===== src/rtl/rd_req_tlp_sender_pkg.sv =====
// rtl/rd_req_tlp_sender_pkg.sv - shared constants, FSM states and DW0 helper for the read-request TLP sender
package rd_req_tlp_sender_pkg;

    localparam logic [6:0] MRD64_FMT_TYPE = 7'b01_00000;
    localparam logic [6:0] MRD32_FMT_TYPE = 7'b00_00000;
    localparam logic [9:0] CHUNK_LEN_DW   = 10'd128;

    typedef enum logic [3:0] {
        ST_IDLE  = 4'b0001,
        ST_BEAT0 = 4'b0010,
        ST_BEAT1 = 4'b0100,
        ST_GAP   = 4'b1000
    } state_e;

    // R | fmt/type | R | TC | R | TD | EP | Attr | R | Length
    function automatic logic [31:0] hdr_dw0(input logic [6:0] fmt_type);
        return {1'b0, fmt_type, 1'b0, 3'b000, 4'b0000, 1'b0, 1'b0, 2'b00, 2'b00, CHUNK_LEN_DW};
    endfunction

endpackage


===== src/rtl/rd_req_tlp_sender_hdr_build.sv =====
// rtl/rd_req_tlp_sender_hdr_build.sv - combinational MRd header DW0..DW3; MRD32_OPT_EN selects 3DW for 32-bit addresses
module rd_req_hdr_build
    import rd_req_tlp_sender_pkg::*;
(
    input  logic [63:0] addr_i,
    input  logic [7:0]  tag_i,
    input  logic [15:0] id_i,
    output logic [31:0] dw0_o,
    output logic [31:0] dw1_o,
    output logic [31:0] dw2_o,
    output logic [31:0] dw3_o,
    output logic        is_3dw_o
);

    always_comb begin
`ifdef MRD32_OPT_EN
        is_3dw_o = (addr_i[63:32] == 32'h0);
`else
        is_3dw_o = 1'b0;
`endif
        dw0_o = hdr_dw0(is_3dw_o ? MRD32_FMT_TYPE : MRD64_FMT_TYPE);
        dw1_o = {id_i, tag_i, 4'hF, 4'hF};
        if (is_3dw_o) begin
            dw2_o = {addr_i[31:2], 2'b00};
            dw3_o = 32'h0;
        end else begin
            dw2_o = addr_i[63:32];
            dw3_o = {addr_i[31:2], 2'b00};
        end
    end

endmodule


===== src/rtl/rd_req_tlp_sender.sv =====
// rtl/rd_req_tlp_sender.sv - issues one 512-byte MRd TLP per read_chunk request on the TRN TX interface (option MRD32_OPT_EN)
module rd_req_tlp_sender
    import rd_req_tlp_sender_pkg::*;
(
    input  logic        trn_clk,
    input  logic        reset_n,
    input  logic        read_chunk,
    input  logic [63:0] huge_page_addr_read_from,
    output logic        read_chunk_ack,
    input  logic [15:0] cfg_completer_id,
    input  logic [5:0]  trn_tbuf_av,
    input  logic        trn_tdst_rdy_n,
    output logic [63:0] trn_td,
    output logic [7:0]  trn_trem_n,
    output logic        trn_tsof_n,
    output logic        trn_teof_n,
    output logic        trn_tsrc_rdy_n,
    output logic        trn_tsrc_dsc_n,
    output logic [31:0] rd_req_count
);

    state_e      state_q, state_d;
    logic [63:0] addr_q;
    logic [7:0]  tag_q;
    logic [31:0] count_q;
    logic        ack_q, ack_d;
    logic        load_addr;

    logic [31:0] dw0, dw1, dw2, dw3;
    logic        is_3dw;

    // only the non-posted credit bit gates new requests
    logic unused_tbuf_bits;
    assign unused_tbuf_bits = ^{trn_tbuf_av[5:2], trn_tbuf_av[0]};

    rd_req_hdr_build u_hdr (
        .addr_i   (addr_q),
        .tag_i    (tag_q),
        .id_i     (cfg_completer_id),
        .dw0_o    (dw0),
        .dw1_o    (dw1),
        .dw2_o    (dw2),
        .dw3_o    (dw3),
        .is_3dw_o (is_3dw)
    );

    always_ff @(posedge trn_clk or negedge reset_n) begin
        if (!reset_n) begin
            state_q <= ST_IDLE;
            addr_q  <= 64'h0;
            tag_q   <= 8'h0;
            count_q <= 32'h0;
            ack_q   <= 1'b0;
        end else begin
            state_q <= state_d;
            ack_q   <= ack_d;
            if (load_addr) begin
                addr_q <= huge_page_addr_read_from;
            end
            if (ack_d) begin
                tag_q   <= tag_q + 8'd1;
                count_q <= count_q + 32'd1;
            end
        end
    end

    always_comb begin
        state_d        = state_q;
        load_addr      = 1'b0;
        ack_d          = 1'b0;
        trn_tsrc_rdy_n = 1'b1;
        trn_tsof_n     = 1'b1;
        trn_teof_n     = 1'b1;
        trn_td         = 64'h0;
        trn_trem_n     = 8'h00;
        case (state_q)
            ST_IDLE: begin
                if (read_chunk && trn_tbuf_av[1]) begin
                    state_d   = ST_BEAT0;
                    load_addr = 1'b1;
                end
            end
            ST_BEAT0: begin
                trn_tsrc_rdy_n = 1'b0;
                trn_tsof_n     = 1'b0;
                trn_td         = {dw0, dw1};
                if (!trn_tdst_rdy_n) begin
                    state_d = ST_BEAT1;
                end
            end
            ST_BEAT1: begin
                trn_tsrc_rdy_n = 1'b0;
                trn_teof_n     = 1'b0;
                trn_td         = {dw2, dw3};
                trn_trem_n     = is_3dw ? 8'h0F : 8'h00;
                if (!trn_tdst_rdy_n) begin
                    state_d = ST_GAP;
                    ack_d   = 1'b1;
                end
            end
            ST_GAP: begin
                // one idle cycle lets the requester drop read_chunk after the ack
                state_d = ST_IDLE;
            end
            default: begin
                state_d = ST_IDLE;
            end
        endcase
    end

    assign read_chunk_ack = ack_q;
    assign rd_req_count   = count_q;
    assign trn_tsrc_dsc_n = 1'b1;

endmodule


===== config.mk =====
export PLATFORM = asap7
export DESIGN_NAME = rd_req_tlp_sender
export DESIGN_NICKNAME = d
export VERILOG_FILES = /design/src/rtl/rd_req_tlp_sender_pkg.sv /design/src/rtl/rd_req_tlp_sender_hdr_build.sv /design/src/rtl/rd_req_tlp_sender.sv
export SDC_FILE = /design/constraint.sdc
export NUM_CORES = 1
export LEC_CHECK = 0
export BUFFER_PORTS_ARGS = -buffer_cell BUFx3_ASAP7_75t_R
export CAP_MARGIN = 15
export CORE_AREA = 2 2 15.3 15.5
export CORNER = TC
export DETAILED_ROUTE_END_ITERATION = 6
export DIE_AREA = 0 0 17.3 17.5
export HOLD_SLACK_MARGIN = 3.0
export PLACE_DENSITY_LB_ADDON = 0.08
export SLEW_MARGIN = 20
export SYNTH_ARGS = -nofsm -noshare
export SYNTH_HDL_FRONTEND = slang
export SYNTH_SLANG_ARGS = --single-unit

===== constraint.sdc =====
# times in ps, capacitances in fF
create_clock -name trn_clk -period 300 [get_ports trn_clk]
set_clock_uncertainty 10 [all_clocks]
set_input_delay 45 -clock trn_clk [delete_from_list [all_inputs] [get_ports trn_clk]]
set_output_delay 45 -clock trn_clk [all_outputs]
set_load 10 [all_outputs]

===== asap7_excerpts/config.mk =====
# From asap7/config.mk (excerpt)
# A value set with ?= is a default, which the design's own settings replace.
export DONT_USE_CELLS          = *x1p*_ASAP7* *xp*_ASAP7*
export DONT_USE_CELLS          += SDF* ICG*
export PLACE_DENSITY ?= 0.60
export MIN_ROUTING_LAYER       ?= M2
export MIN_CLK_ROUTING_LAYER   ?= M4
export MAX_ROUTING_LAYER       ?= M7

===== asap7_excerpts/tech.lef =====
# From asap7/lef/asap7_tech_1x_201209.lef (excerpt)
LAYER M1
  TYPE ROUTING ;
  DIRECTION VERTICAL ;
  PITCH 0.036 ;
  WIDTH 0.018 ;
END M1
LAYER M2
  TYPE ROUTING ;
  DIRECTION HORIZONTAL ;
  WIDTH 0.018 ;
  PITCH 0.045 0.036 ;
END M2
LAYER M3
  TYPE ROUTING ;
  DIRECTION VERTICAL ;
  PITCH 0.036 ;
  WIDTH 0.018 ;
END M3
LAYER M4
  TYPE ROUTING ;
  DIRECTION HORIZONTAL ;
  PITCH 0.048 ;
  WIDTH 0.024 ;
END M4
LAYER M5
  TYPE ROUTING ;
  DIRECTION VERTICAL ;
  PITCH 0.048 ;
  WIDTH 0.024 ;
END M5
LAYER M6
  TYPE ROUTING ;
  DIRECTION HORIZONTAL ;
  PITCH 0.064 ;
  WIDTH 0.032 ;
END M6
LAYER M7
  TYPE ROUTING ;
  DIRECTION VERTICAL ;
  PITCH 0.064 ;
  WIDTH 0.032 ;
  TYPE ROUTING ;
  DIRECTION VERTICAL ;
END M7
# From asap7/lef/asap7sc7p5t_28_R_1x_220121a.lef (excerpt)
SITE asap7sc7p5t
  CLASS CORE ;
  SIZE 0.054 BY 0.270 ;
END asap7sc7p5t

===== asap7_excerpts/setRC.tcl =====
# From asap7/setRC.tcl (excerpt)
# Resistance in kohm and capacitance in fF, per um of wire. Final timing uses extracted values instead.
set_layer_rc -layer M2 -resistance 4.62311E-02 -capacitance 1.84542E-01
set_layer_rc -layer M3 -resistance 3.63251E-02 -capacitance 1.53955E-01
set_layer_rc -layer M4 -resistance 2.03083E-02 -capacitance 1.89434E-01
set_layer_rc -layer M5 -resistance 1.93005E-02 -capacitance 1.71593E-01
set_layer_rc -layer M6 -resistance 1.18619E-02 -capacitance 1.76146E-01
set_layer_rc -layer M7 -resistance 1.25311E-02 -capacitance 1.47030E-01
set_wire_rc -signal -resistance 3.23151E-02 -capacitance 1.73323E-01
set_wire_rc -clock -resistance 5.13971E-02 -capacitance 1.44549E-01

===== asap7_excerpts/cells.lib =====
/* An excerpt, not the whole library; the values are those that the flow read. Cells: for some kinds
   of gate, the type with the most instances after synthesis (run 1). It also covers part of the
   worst setup path after synthesis (run 1). Some of that path's arcs have their delay table, with
   only the index points near the path's slews and loads. Further tables are examples, with their
   first few index points only. Units and nominal conditions, the same in each file, are given once.
   Other cells, attributes and tables are omitted. */
/* asap7/lib/NLDM/asap7sc7p5t_AO_RVT_TT_nldm_211120.lib.gz */
library (asap7sc7p5t_AO_RVT_TT_nldm_211120) {
  delay_model : table_lookup;
  capacitive_load_unit (1,ff);
  leakage_power_unit : "1pW";
  time_unit : "1ps";
  voltage_unit : "1V";
  input_threshold_pct_fall : 50;
  input_threshold_pct_rise : 50;
  nom_temperature : 25;
  nom_voltage : 0.7;
  output_threshold_pct_fall : 50;
  output_threshold_pct_rise : 50;
  slew_lower_threshold_pct_fall : 10;
  slew_lower_threshold_pct_rise : 10;
  slew_upper_threshold_pct_fall : 90;
  slew_upper_threshold_pct_rise : 90;
  operating_conditions (PVT_0P7V_25C) {
    process : 1;
    temperature : 25;
    voltage : 0.7;
  }
  cell (AO21x1_ASAP7_75t_R) {
    area : 0.08748;
    leakage_power () {
      value : 121.333;
    }
    pin (Y) {
      direction : output;
      function : "(A1 * A2) + (B)";
      max_capacitance : 46.08;
    }
    pin (A1) {
      direction : input;
      capacitance : 0.556025;
    }
    pin (A2) {
      direction : input;
      capacitance : 0.57002;
    }
    pin (B) {
      direction : input;
      capacitance : 0.570737;
    }
  }
}
/* asap7/lib/NLDM/asap7sc7p5t_INVBUF_RVT_TT_nldm_220122.lib.gz */
library (asap7sc7p5t_INVBUF_RVT_TT_nldm_211120) {
  lu_table_template (delay_template_7x7_x1) {
    variable_1 : input_net_transition;
    variable_2 : total_output_net_capacitance;
  }
  cell (BUFx2_ASAP7_75t_R) {
    area : 0.0729;
    pin (Y) {
      direction : output;
      function : "A";
      max_capacitance : 92.16;
      timing () {
        related_pin : "A";
        timing_sense : positive_unate;
        timing_type : combinational;
        cell_rise (delay_template_7x7_x1) {
          index_1 ("5, 10, 20");
          index_2 ("2.88, 5.76, 11.52");
          values ( \
            "20.4947, 26.5415, 38.1179", \
            "22.2233, 28.3809, 39.8884", \
            "25.515, 31.5351, 43.0399" \
          );
        }
        cell_fall (delay_template_7x7_x1) {
          index_1 ("5, 10, 20, 40, 80");
          index_2 ("5.76, 11.52, 23.04");
          values ( \
            "26.7805, 36.4587, 55.2937", \
            "28.4881, 38.1668, 57.0363", \
            "32.0155, 41.7962, 60.6564", \
            "38.7057, 48.4234, 67.1997", \
            "48.1008, 57.9234, 76.8625" \
          );
        }
      }
    }
    pin (A) {
      direction : input;
      capacitance : 0.534279;
    }
  }
  cell (INVx1_ASAP7_75t_R) {
    area : 0.04374;
    leakage_power () {
      value : 51.1588;
    }
    pin (Y) {
      direction : output;
      function : "!A";
      max_capacitance : 46.08;
    }
    pin (A) {
      direction : input;
      capacitance : 0.619928;
    }
  }
  cell (INVx2_ASAP7_75t_R) {
    area : 0.05832;
    pin (Y) {
      direction : output;
      function : "!A";
      max_capacitance : 92.16;
      timing () {
        related_pin : "A";
        timing_sense : negative_unate;
        timing_type : combinational;
        cell_fall (delay_template_7x7_x1) {
          index_1 ("20, 40");
          index_2 ("1.44, 2.88, 5.76");
          values ( \
            "9.59509, 12.9774, 18.1067", \
            "12.5998, 17.2747, 24.2315" \
          );
        }
      }
    }
    pin (A) {
      direction : input;
      capacitance : 1.19281;
    }
  }
}
/* asap7/lib/NLDM/asap7sc7p5t_SEQ_RVT_TT_nldm_220123.lib */
library (asap7sc7p5t_SEQ_RVT_TT_nldm_220123) {
  lu_table_template (delay_template_7x7) {
    variable_1 : input_net_transition;
    variable_2 : total_output_net_capacitance;
  }
  power_lut_template (passive_power_template_7x1) {
    variable_1 : input_transition_time;
  }
  cell (DFFASRHQNx1_ASAP7_75t_R) {
    area : 0.37908;
    leakage_power () {
      value : 288.555;
    }
    pin (QN) {
      direction : output;
      function : "IQN";
      max_capacitance : 46.08;
      timing () {
        related_pin : "CLK";
        timing_sense : non_unate;
        timing_type : rising_edge;
        cell_fall (delay_template_7x7) {
          index_1 ("5, 10, 20");
          index_2 ("1.44, 2.88");
          values ( \
            "58.133, 67.2161", \
            "59.8579, 68.9454", \
            "63.2169, 72.3062" \
          );
        }
      }
    }
    pin (CLK) {
      direction : input;
      capacitance : 0.462899;
      internal_power () {
        when : "(!D * !RESETN * !SETN * !QN)";
        rise_power (passive_power_template_7x1) {
          index_1 ("5, 10, 20");
          values ( \
            "0.267014, 0.264108, 0.259228" \
          );
        }
      }
    }
    pin (D) {
      direction : input;
      capacitance : 0.561679;
    }
    pin (RESETN) {
      direction : input;
      capacitance : 0.73979;
    }
    pin (SETN) {
      direction : input;
      capacitance : 1.07945;
    }
    ff (IQN,IQNN) {
      clear : "!SETN";
      clocked_on : "CLK";
      next_state : "!D";
      preset : "!RESETN";
    }
  }
}
/* asap7/lib/NLDM/asap7sc7p5t_SIMPLE_RVT_TT_nldm_211120.lib.gz */
library (asap7sc7p5t_SIMPLE_RVT_TT_nldm_211120) {
  lu_table_template (delay_template_7x7_x1) {
    variable_1 : input_net_transition;
    variable_2 : total_output_net_capacitance;
  }
  cell (AND4x1_ASAP7_75t_R) {
    area : 0.10206;
    pin (Y) {
      direction : output;
      function : "(A * B * C * D)";
      max_capacitance : 46.08;
      timing () {
        related_pin : "B";
        timing_sense : positive_unate;
        timing_type : combinational;
        cell_rise (delay_template_7x7_x1) {
          index_1 ("20, 40");
          index_2 ("0.72, 1.44, 2.88");
          values ( \
            "31.2459, 35.3909, 42.3627", \
            "35.6354, 39.8292, 46.6872" \
          );
        }
      }
    }
    pin (A) {
      direction : input;
      capacitance : 0.59462;
    }
    pin (B) {
      direction : input;
      capacitance : 0.552521;
    }
    pin (C) {
      direction : input;
      capacitance : 0.549304;
    }
    pin (D) {
      direction : input;
      capacitance : 0.567779;
    }
  }
  cell (NOR2x1_ASAP7_75t_R) {
    area : 0.08748;
    leakage_power () {
      value : 82.0628;
    }
    pin (Y) {
      direction : output;
      function : "(!A * !B)";
      max_capacitance : 46.08;
      timing () {
        related_pin : "B";
        timing_sense : negative_unate;
        timing_type : combinational;
        cell_rise (delay_template_7x7_x1) {
          index_1 ("40, 80");
          index_2 ("5.76, 11.52, 23.04");
          values ( \
            "39.4473, 61.8779, 106.531", \
            "51.8688, 75.5422, 120.47" \
          );
        }
      }
    }
    pin (A) {
      direction : input;
      capacitance : 1.00136;
    }
    pin (B) {
      direction : input;
      capacitance : 1.01718;
    }
  }
}

=== Use of the excerpt's cells after synthesis (run 1) ===
{| class="wikitable"
|+ Instances and area
! library cell !! number !! area of all instances (um^2)
|-
| DFFASRHQNx1 || 107 || 40.562
|-
| NOR2x1 || 78 || 6.823
|-
| AO21x1 || 61 || 5.336
|-
| INVx1 || 54 || 2.362
|-
| BUFx2 || 38 || 2.770
|-
| AND4x1 || 2 || 0.204
|-
| INVx2 || 1 || 0.058
|-
| other types (17) || 163 || 19.216
|-
| all cells || 504 || 77.332
|}

=== Cell delays on the worst setup path before layout (run 1) ===
No wires, ideal clock.

* Path kind: register to output
* Clock arrival at the launching flip-flop: 0.0 ps

{| class="wikitable"
|+ Arc by arc
! library cell !! pins !! edges !! input transition (ps) !! load (fF) !! cell delay (ps) !! arrival at the output (ps)
|-
| DFFASRHQNx1 || CLK to QN || rise to fall || 0.0 || 2.74 || 64.6 || 64.6
|-
| INVx1 || A to Y || fall to rise || 37.1 || 1.73 || 21.4 || 86.0
|-
| AND4x1 || B to Y || rise to rise || 24.8 || 0.53 || 31.2 || 117.2
|-
| BUFx2 || A to Y || rise to rise || 13.7 || 5.08 || 28.1 || 145.4
|-
| INVx2 || A to Y || rise to fall || 26.1 || 4.14 || 16.8 || 162.1
|-
| BUFx2 || A to Y || fall to fall || 19.2 || 10.05 || 39.0 || 201.1
|-
| BUFx2 || A to Y || fall to fall || 37.7 || 18.63 || 59.3 || 260.4
|-
| NOR2x1 || B to Y || fall to rise || 66.3 || 10.00 || 64.7 || 325.1
|}

* Arrival: 325.1 ps
* Data required time: 245.0 ps
* Setup slack: -80.1 ps

==> run metrics, run 1 <==
final instance area=125 µm²; Placed Cells=922; Final #Nets=1069; Worst-Margin Slew=118 ps; Netlist cell types=24; VDD IR max=3010 µV; warning count from the yosys run=1; HP Class=in2reg; max cap viols=0; # fillers=852; row cnt=49; crit-path max FO=8; most used cell, CP=BUFx12f; Hold Path Cell Cnt=3; slowest stage cell, crit path=DFFASRHQNx1; post-DP HPWL=1540 µm; Die Y-Extent=17.5 µm; vias per cell=6.04; post-DR wirelength/cell=2.01 µm; flops & latches, synth=107; unrepaired setup endpoints after global routing=true; Synth area leaders=DFFASRHQNx1 (52%), NOR2x1 (8.8%), AO21x1 (6.9%), XNOR2x2 (5.6%), BUFx2 (3.6%); final WL=2180 µm; CTS tree=built; main flop type after synthesis=DFFASRHQNx1; Leak=120 nW; Worst EP arrival=306 ps; Hold EP=addr_q[47]; failing checks=negative setup slack; Non-Filler Instances=1082; Die Area=303 µm²; Req. time, crit path=245 ps; Top Ports=199; H-tree Lvls=3; syn avg cell area=0.153 µm²; Iter 0 DRT Violations=103; Setup crit start kind=flip-flop; Mapped Cells=504; pin count of the biggest net entering global routing=34; number of global-route vias before repair=6376; final hold violation count=0; Critical Path End Type=primary output; hold_sp=read_chunk; final worst-path cycle share=1.20; post-synthesis sequential area ratio=0.525; cell with the most instances after synthesis=DFFASRHQNx1; highest clock rate=2770 MHz; post-synth top area share=0.525; Finish-stage setup viols=87; Largest stage delay, worst path=65 ps; drt drc=0; GRT Util Overall=0.0849; Tmin final=361 ps; Final Slew Violations=0; share of layout cells above drive strength 1=0.527; clk sinks=107; cell area after synthesis=77.3 µm²; core area=175 µm²; CTS max path bufs=2; worst slew margin relative to its limit=0.633; port bufs=182; Vias=6538; diode count=0; Die X=17.3 µm; CTS clk-pin slew, worst paths=31 ps; CTS buffer count=9; Overflow after GRT=0; r2r setup slk=-24 ps; Worst R2R End=rd_req_count[17]; placed cell area=106 µm²; Pwr Density=8580 nW/µm²; DRT antenna net count=0; cell-by-cell trace of the critical path=BUFx3 -> AND4x2 -> INVx4 -> BUFx12f -> BUFx12f -> OAI21x1 -> BUFx6f; Post-synth top cells=DFFASRHQNx1 (107), NOR2x1 (78), AO21x1 (61), INVx1 (54), BUFx2 (38); FFs w/ async S/R, synth=1.00; post-route worst setup slack=-60.9 ps; worst reg2reg path depth=6; Yosys top cell by area=DFFASRHQNx1; outcome=complete, but fails checks; Initial Util=0.442; TritonRoute pass-1 iters=4; WS Path Type=reg2out; worst reg2reg startpoint=rd_req_count[1]; Skew-Pair Late Insertion Delay=68 ps; root buffer cell=BUFx4; GPL Wtd Cong=0.561; Area Growth Syn to Fin=61.4%; global-route wire length before repair=3320 µm
==> layout make-up <==
type	instances	area (µm²)	share of cell area
inverter	55	2.52	0.0202
clock buffer	10	1.12	0.00899
timing repair inverter	3	0.277	0.00222
timing repair buffer	385	38.5	0.308
clock inverter	6	0.467	0.00374
tie	116	5.07	0.0406
sequential	107	40.6	0.325
multi-input combinational	302	33.5	0.268
tap	98	2.86	0.0229
==> worst max-delay path: cells and delay by family, from the launching register on <==
kind	cells	cell delay, ps
flops	1	65
simple gates	1	42
compound gates	1	16
buf+inv	5	109
==> through the flow <==
stage	power, mW	setup TNS (ps)	worst slack, ps	hold WS (ps)	utilization
2_1_floorplan	0.728	-230	-26.4	8.33	-
3_3_place_gp	0.810	-98.9	-18.9	48.4	0.604
3_5_place_dp	0.814	-143	-21.7	49.0	0.604
4_1_cts	1.07	-3627	-57.5	4.16	0.701
5_1_grt	1.11	-4684	-72.8	3.68	0.713
6_report	1.07	-3764	-60.9	7.23	0.713
==> timing repair <==
| action | 4_1_cts | 5_1_grt |
|---|---|---|
| endpoints found under the setup margin | 104 | 143 |
| pin swaps | 27 | 17 |
| hold buffers | 113 | 0 |
| hold endpoints to repair | 89 | 0 |
| resized for setup | 164 | 30 |
| setup buffers | 15 | 9 |
| gates cloned | 5 | 3 |
==> logic make-up (layout without fill, tap and decap cells) <==
family          Yosys count  in the layout  share of synthesized area
simple gates            166            166                      0.197
flops                   107            107                      0.525
compound gates           98             98                      0.130
buf+inv                  93            459                     0.0671
xor+xnor                 38             38                     0.0799
other cells               2            116                    0.00113
==> flip-flops by register name (all words and copies together), names as in the netlist <==
name,cells
addr_q,62
rd_req_count,32
tag_q,8
state_q,4
read_chunk_ack,1
==> power by group <==
group / total [mW] / switching, mW / internal, mW
combinational: 0.343 / 0.176 / 0.167
clock: 0.220 / 0.143 / 0.0772
sequential: 0.508 / 0.0654 / 0.442
==> worst max-delay path by stage <==
stage,startpoint,endpoint,slack [ps],cells past startpoint
final,state_q[3],trn_td[6],-61,7
after global routing,state_q[2],trn_td[17],-73,7
after CTS,state_q[3],trn_td[6],-58,7
after detailed placement,rd_req_count[0],rd_req_count[17],-22,6
after global placement,rd_req_count[0],rd_req_count[17],-19,6
after floorplan,rd_req_count[5],rd_req_count[31],-26,5
==> routing by layer <==
| metal | vias up | GRT usage | wire length (µm) |
|---|---|---|---|
| M1 | 2466 | - | - |
| M2 | 3535 | 0.179 | 754 |
| M3 | 410 | 0.174 | 1090 |
| M4 | 127 | 0.0289 | 205 |
| M5 | 0 | 0.0324 | 127 |
| M6 | 0 | 0 | 0 |
| M7 | - | 0 | 0 |
==> cell usage in the layout (no fill, tap or decap), drive strengths merged <==
cell type,netlist,routed
AND4,2,2
NAND3,1,1
OR5,12,12
INV,55,64
OR2,7,7
AO21,61,61
AO22,16,16
OAI21,10,10
NOR2,78,78
AND3,4,4
OR3,18,18
OR4,18,18
TIEHI,1,108
XNOR2,33,33
OAI22,8,8
OA21,3,3
AND2,23,23
XOR2,5,5
NAND2,3,3
TIELO,1,8
DFFASRHQN,107,107
BUF,38,395
Note: power is estimated with default switching activity, not from simulation.
==> run 2: changes to the inputs <==
==> constraint.sdc (replaced) <==
# times in ps, capacitances in fF
create_clock -name trn_clk -period 320 [get_ports trn_clk]
set_clock_uncertainty 10 [all_clocks]
set_input_delay 48 -clock trn_clk [delete_from_list [all_inputs] [get_ports trn_clk]]
set_output_delay 48 -clock trn_clk [all_outputs]
set_load 10 [all_outputs]
==> run 2 against run 1 <==
Against the previous run:
- the run still ends with negative setup slack unresolved
- non-clock buffer count down 15
- global-route usage is essentially flat
- utilization rose by 0.17 points
- cell count fell by 1.3%
- register-to-register slack improved by 9.8 ps
- sequential power down 5.7%
- die area stayed put
- clock power fell by 7%
- critical path type unchanged
- largest cell class unchanged
- largest power group unchanged
==> run metrics, run 2 (same netlist as run 1, synthesis figures left out) <==
slowest stage cell, crit path=DFFASRHQNx1 (unchanged); Final Slew Violations=0 (unchanged); Worst EP arrival=317 ps (was 306 ps); final instance area=125 µm² (about the same); Top delay family on crit path=buffers and inverters (unchanged); register share of total power=0.473 (was 0.474); Initial Util=0.442 (unchanged); number of global-route vias before repair=6294 (was 6376); GRT Util Overall=0.0851 (was 0.0849); unrepaired setup endpoints after global routing=true (unchanged); Final TNS setup=-3161 ps (was -3764 ps); post-route worst setup slack=-54.7 ps (was -60.9 ps); Pwr Density=8090 nW/µm² (was 8580 nW/µm²); Top Ports=199 (unchanged); Buf/Inv on CP=5 (unchanged); HP Class=in2async (was in2reg); share of layout cells above drive strength 1=0.526 (was 0.527); global-route wire length before repair=3320 µm (about the same); CTS buffer count=9 (unchanged); Non-Filler Instances=1068 (was 1082); row cnt=49 (unchanged); Net Switching=0.361 mW (was 0.384 mW); Iter 0 DRT Violations=106 (was 103); r2r setup slk=-15 ps (was -24 ps); highest clock rate=2670 MHz; sw frac=0.356 (was 0.358); clock network fraction of design power=0.203 (was 0.206); worst reg2reg startpoint=state_q[0] (was rd_req_count[1]); DRT antenna net count=0 (unchanged); Final #Nets=1055 (was 1069); final hold violation count=0 (unchanged); Tmin final=375 ps; Crit. path cell count=8 (was 7); Critical Path End Type=primary output (unchanged); core area=175 µm² (unchanged); Setup crit start kind=flip-flop (unchanged); placed cell area=105 µm² (was 106 µm²); Largest register FFs=62 (unchanged); wl on M2=781 µm (was 754 µm); Area Growth Syn to Fin=61.8% (was 61.4%); failing checks=negative setup slack (unchanged); Worst-Margin Slew=152 ps (was 118 ps); M4 Wirelength=242 µm (was 205 µm); Largest stage delay, worst path=65 ps (about the same); Critical Path Start=state_q[0] (was state_q[3]); Worst R2R End=rd_req_count[24] (was rd_req_count[17]); crit-path max FO=9 (was 8); port bufs=182 (unchanged); Req. time, crit path=262 ps (was 245 ps); TritonRoute pass-1 iters=3 (was 4); post-DP HPWL=1550 µm (was 1540 µm); VDD IR max=2830 µV (was 3010 µV); leading cell type in the layout, fill and taps excluded=BUFx3 (unchanged); max cap viols=0 (unchanged); Die X=17.3 µm (unchanged); worst reg2reg path depth=7 (was 6); outcome=complete, but fails checks (unchanged); final WL=2270 µm (was 2180 µm); final worst-path cycle share=1.17; commonest non-fill, non-tap cells in the layout=BUFx3 (166), BUFx2 (115), TIEHIx1 (108) (was BUFx3 (184), BUFx2 (113), TIEHIx1 (108)); Pint=0.652 mW (was 0.687 mW); GPL Wtd Cong=0.566 (was 0.561); WS Path Type=reg2out (unchanged); post-DR wirelength/cell=2.13 µm (was 2.01 µm); most flop-heavy register=addr_q (unchanged); worst setup path endpoint=trn_td[4] (was trn_td[6]); root buffer cell=BUFx4 (unchanged); Placed Cells=913 (was 922); H-tree Lvls=3 (unchanged); Vias=6605 (was 6538); M3 routed WL=1120 µm (was 1090 µm); cell-by-cell trace of the critical path=BUFx3 -> NAND2x1 -> BUFx3 -> OR3x2 -> BUFx6f -> BUFx6f -> OAI21x1 -> BUFx6f (was BUFx3 -> AND4x2 -> INVx4 -> BUFx12f -> BUFx12f -> OAI21x1 -> BUFx6f); Die Y-Extent=17.5 µm (unchanged); drt drc=0 (unchanged); Finish-stage setup viols=74 (was 87); vias per cell=6.18 (was 6.04); pin count of the biggest net entering global routing=57 (was 34); CTS tree=built (unchanged); combinational share of power=0.324 (was 0.320); Final Util=0.715 (was 0.713); most used cell, CP=BUFx6f (was BUFx12f); Overflow after GRT=0 (unchanged); CTS clk-pin slew, worst paths=30 ps (was 31 ps); diode count=0 (unchanged); clk sinks=107 (unchanged); worst slew margin relative to its limit=0.526 (was 0.633); Skew-Pair Late Insertion Delay=67 ps (was 68 ps); CTS max path bufs=2 (unchanged); Die Area=303 µm² (unchanged); Leak=121 nW (was 120 nW)
-- run 2: changes by cell type in the layout (fill, tap and decap cells not counted), sizes merged --
cell / change
INV: -2
BUF: -12
-- run 2: power groups by stage --
stage / Sequential, mW / Clock [mW] / Combinational [mW]
2_1_floorplan: 0.483 / 0 / 0.198
6_report: 0.479 / 0.205 / 0.328
3_5_place_dp: 0.486 / 0 / 0.279
5_1_grt: 0.483 / 0.220 / 0.341
3_3_place_gp: 0.483 / 0 / 0.276
4_1_cts: 0.475 / 0.208 / 0.314
-- run 2: final cells by class --
cell class,count,area (µm²)
Timing Repair inverter,4,0.394
Multi-Input combinational cell,302,33.8
Timing Repair Buffer,370,38.3
Tie cell,116,5.07
Fill cell,855,49.9
Clock inverter,3,0.277
Sequential cell,107,40.6
Tap cell,98,2.86
Inverter,55,2.54
Clock buffer,13,1.31
-- run 2: worst register-to-register path, delay by kind of cell, from the launching register on --
family / cells / stage delay [ps]
XOR/XNOR: 1 / 30
buffers and inverters: 3 / 68
flip-flops: 1 / 65
AND/OR/NAND/NOR: 3 / 145
-- run 2: repair_timing --
| action | 4_1_cts | 5_1_grt |
|---|---|---|
| hold buffers | 105 | 7 |
| gates resized for setup | 145 | 65 |
| gates cloned | 9 | 5 |
| setup endpoints to repair | 73 | 115 |
| pin swaps | 2 | 10 |
| setup buffers | 7 | 7 |
| endpoints found under the hold margin | 99 | 7 |
-- run 2: worst min path at each step --
stage | to | startpoint | slack, ps
after floorplan | state_q[0] | reset_n | 11
after global placement | addr_q[45] | reset_n | 56
after detailed placement | addr_q[45] | reset_n | 57
after CTS | addr_q[32] | huge_page_addr_read_from[32] | 3
after global routing | addr_q[12] | reset_n | 11
final | addr_q[12] | reset_n | 9
-- run 2: metal layers --
metal / track usage / vias up
M1: - / 2439
M2: 0.177 / 3576
M3: 0.176 / 467
M4: 0.0300 / 121
M5: 0.0323 / 2
M6: 0 / 0
M7: 0 / -
-- run 2: per-stage QoR --
| stage | hold WS (ps) | power [mW] | worst slack, ps |
|---|---|---|---|
| floorplan | 11.3 | 0.681 | -9.48 |
| finish | 9.40 | 1.01 | -54.7 |
| detailed placement | 57.3 | 0.765 | -8.80 |
| CTS | 3.22 | 0.997 | -53.9 |
| global route | 11.1 | 1.04 | -65.7 |
| global placement | 56.2 | 0.760 | -7.07 |
==> run 3: changes to the inputs <==
--- a/config.mk
+++ b/config.mk
@@ -7,13 +7,16 @@
 export LEC_CHECK = 0
 export BUFFER_PORTS_ARGS = -buffer_cell BUFx3_ASAP7_75t_R
 export CAP_MARGIN = 15
-export CORE_AREA = 2 2 15.3 15.5
+export CORE_AREA = 2 2 16.5 16.7
 export CORNER = TC
+export CTS_BUF_LIST = BUFx8_ASAP7_75t_R
 export DETAILED_ROUTE_END_ITERATION = 6
-export DIE_AREA = 0 0 17.3 17.5
+export DIE_AREA = 0 0 18.5 18.7
 export HOLD_SLACK_MARGIN = 3.0
 export PLACE_DENSITY_LB_ADDON = 0.08
 export SLEW_MARGIN = 20
 export SYNTH_ARGS = -nofsm -noshare
 export SYNTH_HDL_FRONTEND = slang
+export SYNTH_HIERARCHICAL = 1
+export SYNTH_MINIMUM_KEEP_SIZE = 0
 export SYNTH_SLANG_ARGS = --single-unit
==> run 3 against run 2 <==
Against the previous run:
- the flow still finishes with violations (negative setup slack)
- flip-flop and latch count unchanged
- sequential share of layout area up 1.1 points
- utilization decreased by 13 points
- critical path depth decreased by 3
- synthesized area rose by 18%
- synthesized cell count grew 38%
- combinational power down 4%
- via count down 2.9%
- total power increased by 0.12%
- wire length shrank 4.9%
- worst hold slack worse by 2.4 ps
- critical endpoint is now trn_td[61]
- largest power group unchanged
==> run metrics, run 3 <==
Vias=6416 (was 6605); post-route worst setup slack=-31.8 ps (was -54.7 ps); Initial Util=0.441 (was 0.442); drt drc=0 (unchanged); Die Y-Extent=18.7 µm (was 17.5 µm); GPL Wtd Cong=0.545 (was 0.566); CTS max path bufs=2 (unchanged); DRT antenna net count=0 (unchanged); CTS clk-pin slew, worst paths=20 ps (was 30 ps); warning count from the yosys run=33 (was 1); slowest stage cell, crit path=DFFASRHQNx1 (unchanged); pin count of the biggest net entering global routing=74 (was 57); share of layout cells above drive strength 1=0.417 (was 0.526); CTS buffer count=9 (unchanged); leading cell type in the layout, fill and taps excluded=BUFx3 (unchanged); outcome=complete, but fails checks (unchanged); r2r setup slk=-11 ps (was -15 ps); Mapped Cells=696 (was 504); Critical Path End Type=primary output (unchanged); commonest non-fill, non-tap cells in the layout=BUFx3 (142), TIEHIx1 (118), INVx1 (114) (was BUFx3 (166), BUFx2 (115), TIEHIx1 (108)); vias per cell=5.88 (was 6.18); placed cell area=107 µm² (was 105 µm²); WS Path Type=reg2out (unchanged); Die X=18.5 µm (was 17.3 µm); Area Growth Syn to Fin=33.2% (was 61.8%); post-DP HPWL=1570 µm (was 1550 µm); GRT Util Overall=0.0732 (was 0.0851); post-DR wirelength/cell=1.98 µm (was 2.13 µm); Overflow after GRT=0 (unchanged); TritonRoute pass-1 iters=4 (was 3); Setup crit start kind=flip-flop (unchanged); number of global-route vias before repair=6281 (was 6294); syn avg cell area=0.131 µm² (was 0.153 µm²); Pwr Density=8370 nW/µm² (was 8090 nW/µm²); diode count=0 (unchanged); Top Ports=199 (unchanged); # fillers=1129 (was 855); Largest register FFs=62 (unchanged); Final Slew Violations=0 (unchanged); footprint of the multi-input gates=33.9 µm² (was 33.8 µm²); highest clock rate=2840 MHz (was 2670 MHz); cell area after synthesis=90.9 µm² (was 77.3 µm²); row cnt=53 (was 49); failing checks=negative setup slack (unchanged); VDD IR max=2840 µV (was 2830 µV); Leak=107 nW (was 121 nW); Iter 0 DRT Violations=156 (was 106); CTS tree=built (unchanged); most flop-heavy register=addr_q (unchanged); cell-by-cell trace of the critical path=INVx1 -> AND4x2 -> BUFx6f -> AO22x1 -> BUFx6f (was BUFx3 -> NAND2x1 -> BUFx3 -> OR3x2 -> BUFx6f -> BUFx6f -> OAI21x1 -> BUFx6f); most used cell, CP=BUFx6f (unchanged); worst reg2reg path depth=7 (unchanged); Storage cell area=40.6 µm² (unchanged); Die Area=346 µm² (was 303 µm²); max cap viols=0 (unchanged); Skew-Pair Late Insertion Delay=56 ps (was 67 ps); HP Class=in2async (unchanged); global-route wire length before repair=3280 µm (was 3320 µm); Finish-stage setup viols=68 (was 74); final instance area=121 µm² (was 125 µm²); final WL=2160 µm (was 2270 µm); clk sinks=107 (unchanged); H-tree Lvls=3 (unchanged); core area=206 µm² (was 175 µm²); Tmin final=352 ps (was 375 ps); port bufs=182 (unchanged); Req. time, crit path=262 ps (about the same); crit-path max FO=17 (was 9); Worst EP arrival=294 ps (was 317 ps); Worst R2R End=rd_req_count[27] (was rd_req_count[24]); Largest stage delay, worst path=68 ps (was 65 ps); worst slew margin relative to its limit=0.669 (was 0.526); worst reg2reg startpoint=state_q[2] (was state_q[0]); Final #Nets=1071 (was 1055); unrepaired setup endpoints after global routing=true (unchanged); final hold violation count=0 (unchanged); Worst-Margin Slew=106 ps (was 152 ps); root buffer cell=BUFx8 (was BUFx4); Pwr Total=1.01 mW (about the same); tightest hold margin=6.97 ps (was 9.40 ps); final worst-path cycle share=1.10 (was 1.17)
==> run 3: cell type report <==
class                      count  area share
sequential                   107       0.335
multi-input combinational    305       0.280
tie                          155      0.0560
timing repair buffer         290       0.246
inverter                     113      0.0413
clock buffer                   9      0.0130
clock inverter                 7     0.00373
tap                          106      0.0255
==> run 3: per-layer routing <==
| metal | up-vias | track usage | routed length (µm) |
|---|---|---|---|
| M7 | - | 0 | 0 |
| M6 | 0 | 0 | 0 |
| M5 | 2 | 0.0350 | 163 |
| M4 | 123 | 0.0260 | 174 |
| M3 | 342 | 0.145 | 1020 |
| M2 | 3444 | 0.154 | 800 |
| M1 | 2505 | - | - |
==> run 3: where the power goes <==
part | leakage, nW | internal, mW | total (mW) | switching, mW
clock | 2.58 | 0.103 | 0.235 | 0.132
combinational | 86.3 | 0.150 | 0.316 | 0.166
sequential | 18.5 | 0.412 | 0.462 | 0.0503
==> run 3: stage by stage <==
| step | setup TNS (ps) | setup slack [ps] | utilization | cells |
|---|---|---|---|---|
| after floorplan | -7.07 | -0.950 | - | 847 |
| after global placement | 0 | 7.93 | 0.520 | 996 |
| after detailed placement | 0 | 3.41 | 0.520 | 996 |
| after CTS | -1969 | -33.0 | 0.575 | 1086 |
| after global routing | -2431 | -42.7 | 0.587 | 1092 |
| final | -1744 | -31.8 | 0.587 | 1092 |
==> run 3: worst max-delay path by stage <==
| stage | startpoint | endpoint |
|---|---|---|
| floorplan | state_q[1] | trn_td[25] |
| global placement | rd_req_count[6] | rd_req_count[26] |
| detailed placement | state_q[2] | trn_td[58] |
| CTS | state_q[2] | trn_td[58] |
| global route | state_q[2] | trn_td[28] |
| finish | state_q[2] | trn_td[61] |
==> run 3: repair_timing <==
action / CTS / global route
setup buffers: 6 / 5
pin swaps: 2 / 10
hold buffers: 64 / 0
setup endpoints to repair: 66 / 70
resized for setup: 128 / 83
hold endpoints to repair: 77 / 0
cloned: 4 / 3
==> run 3: worst max-delay path: cells and delay by family, from the launching register on <==
family / cells / cell delay, ps
AOI/OAI and AO/OA: 1 / 30
buffers and inverters: 3 / 76
and+or+nand+nor: 1 / 57
DFF: 1 / 68
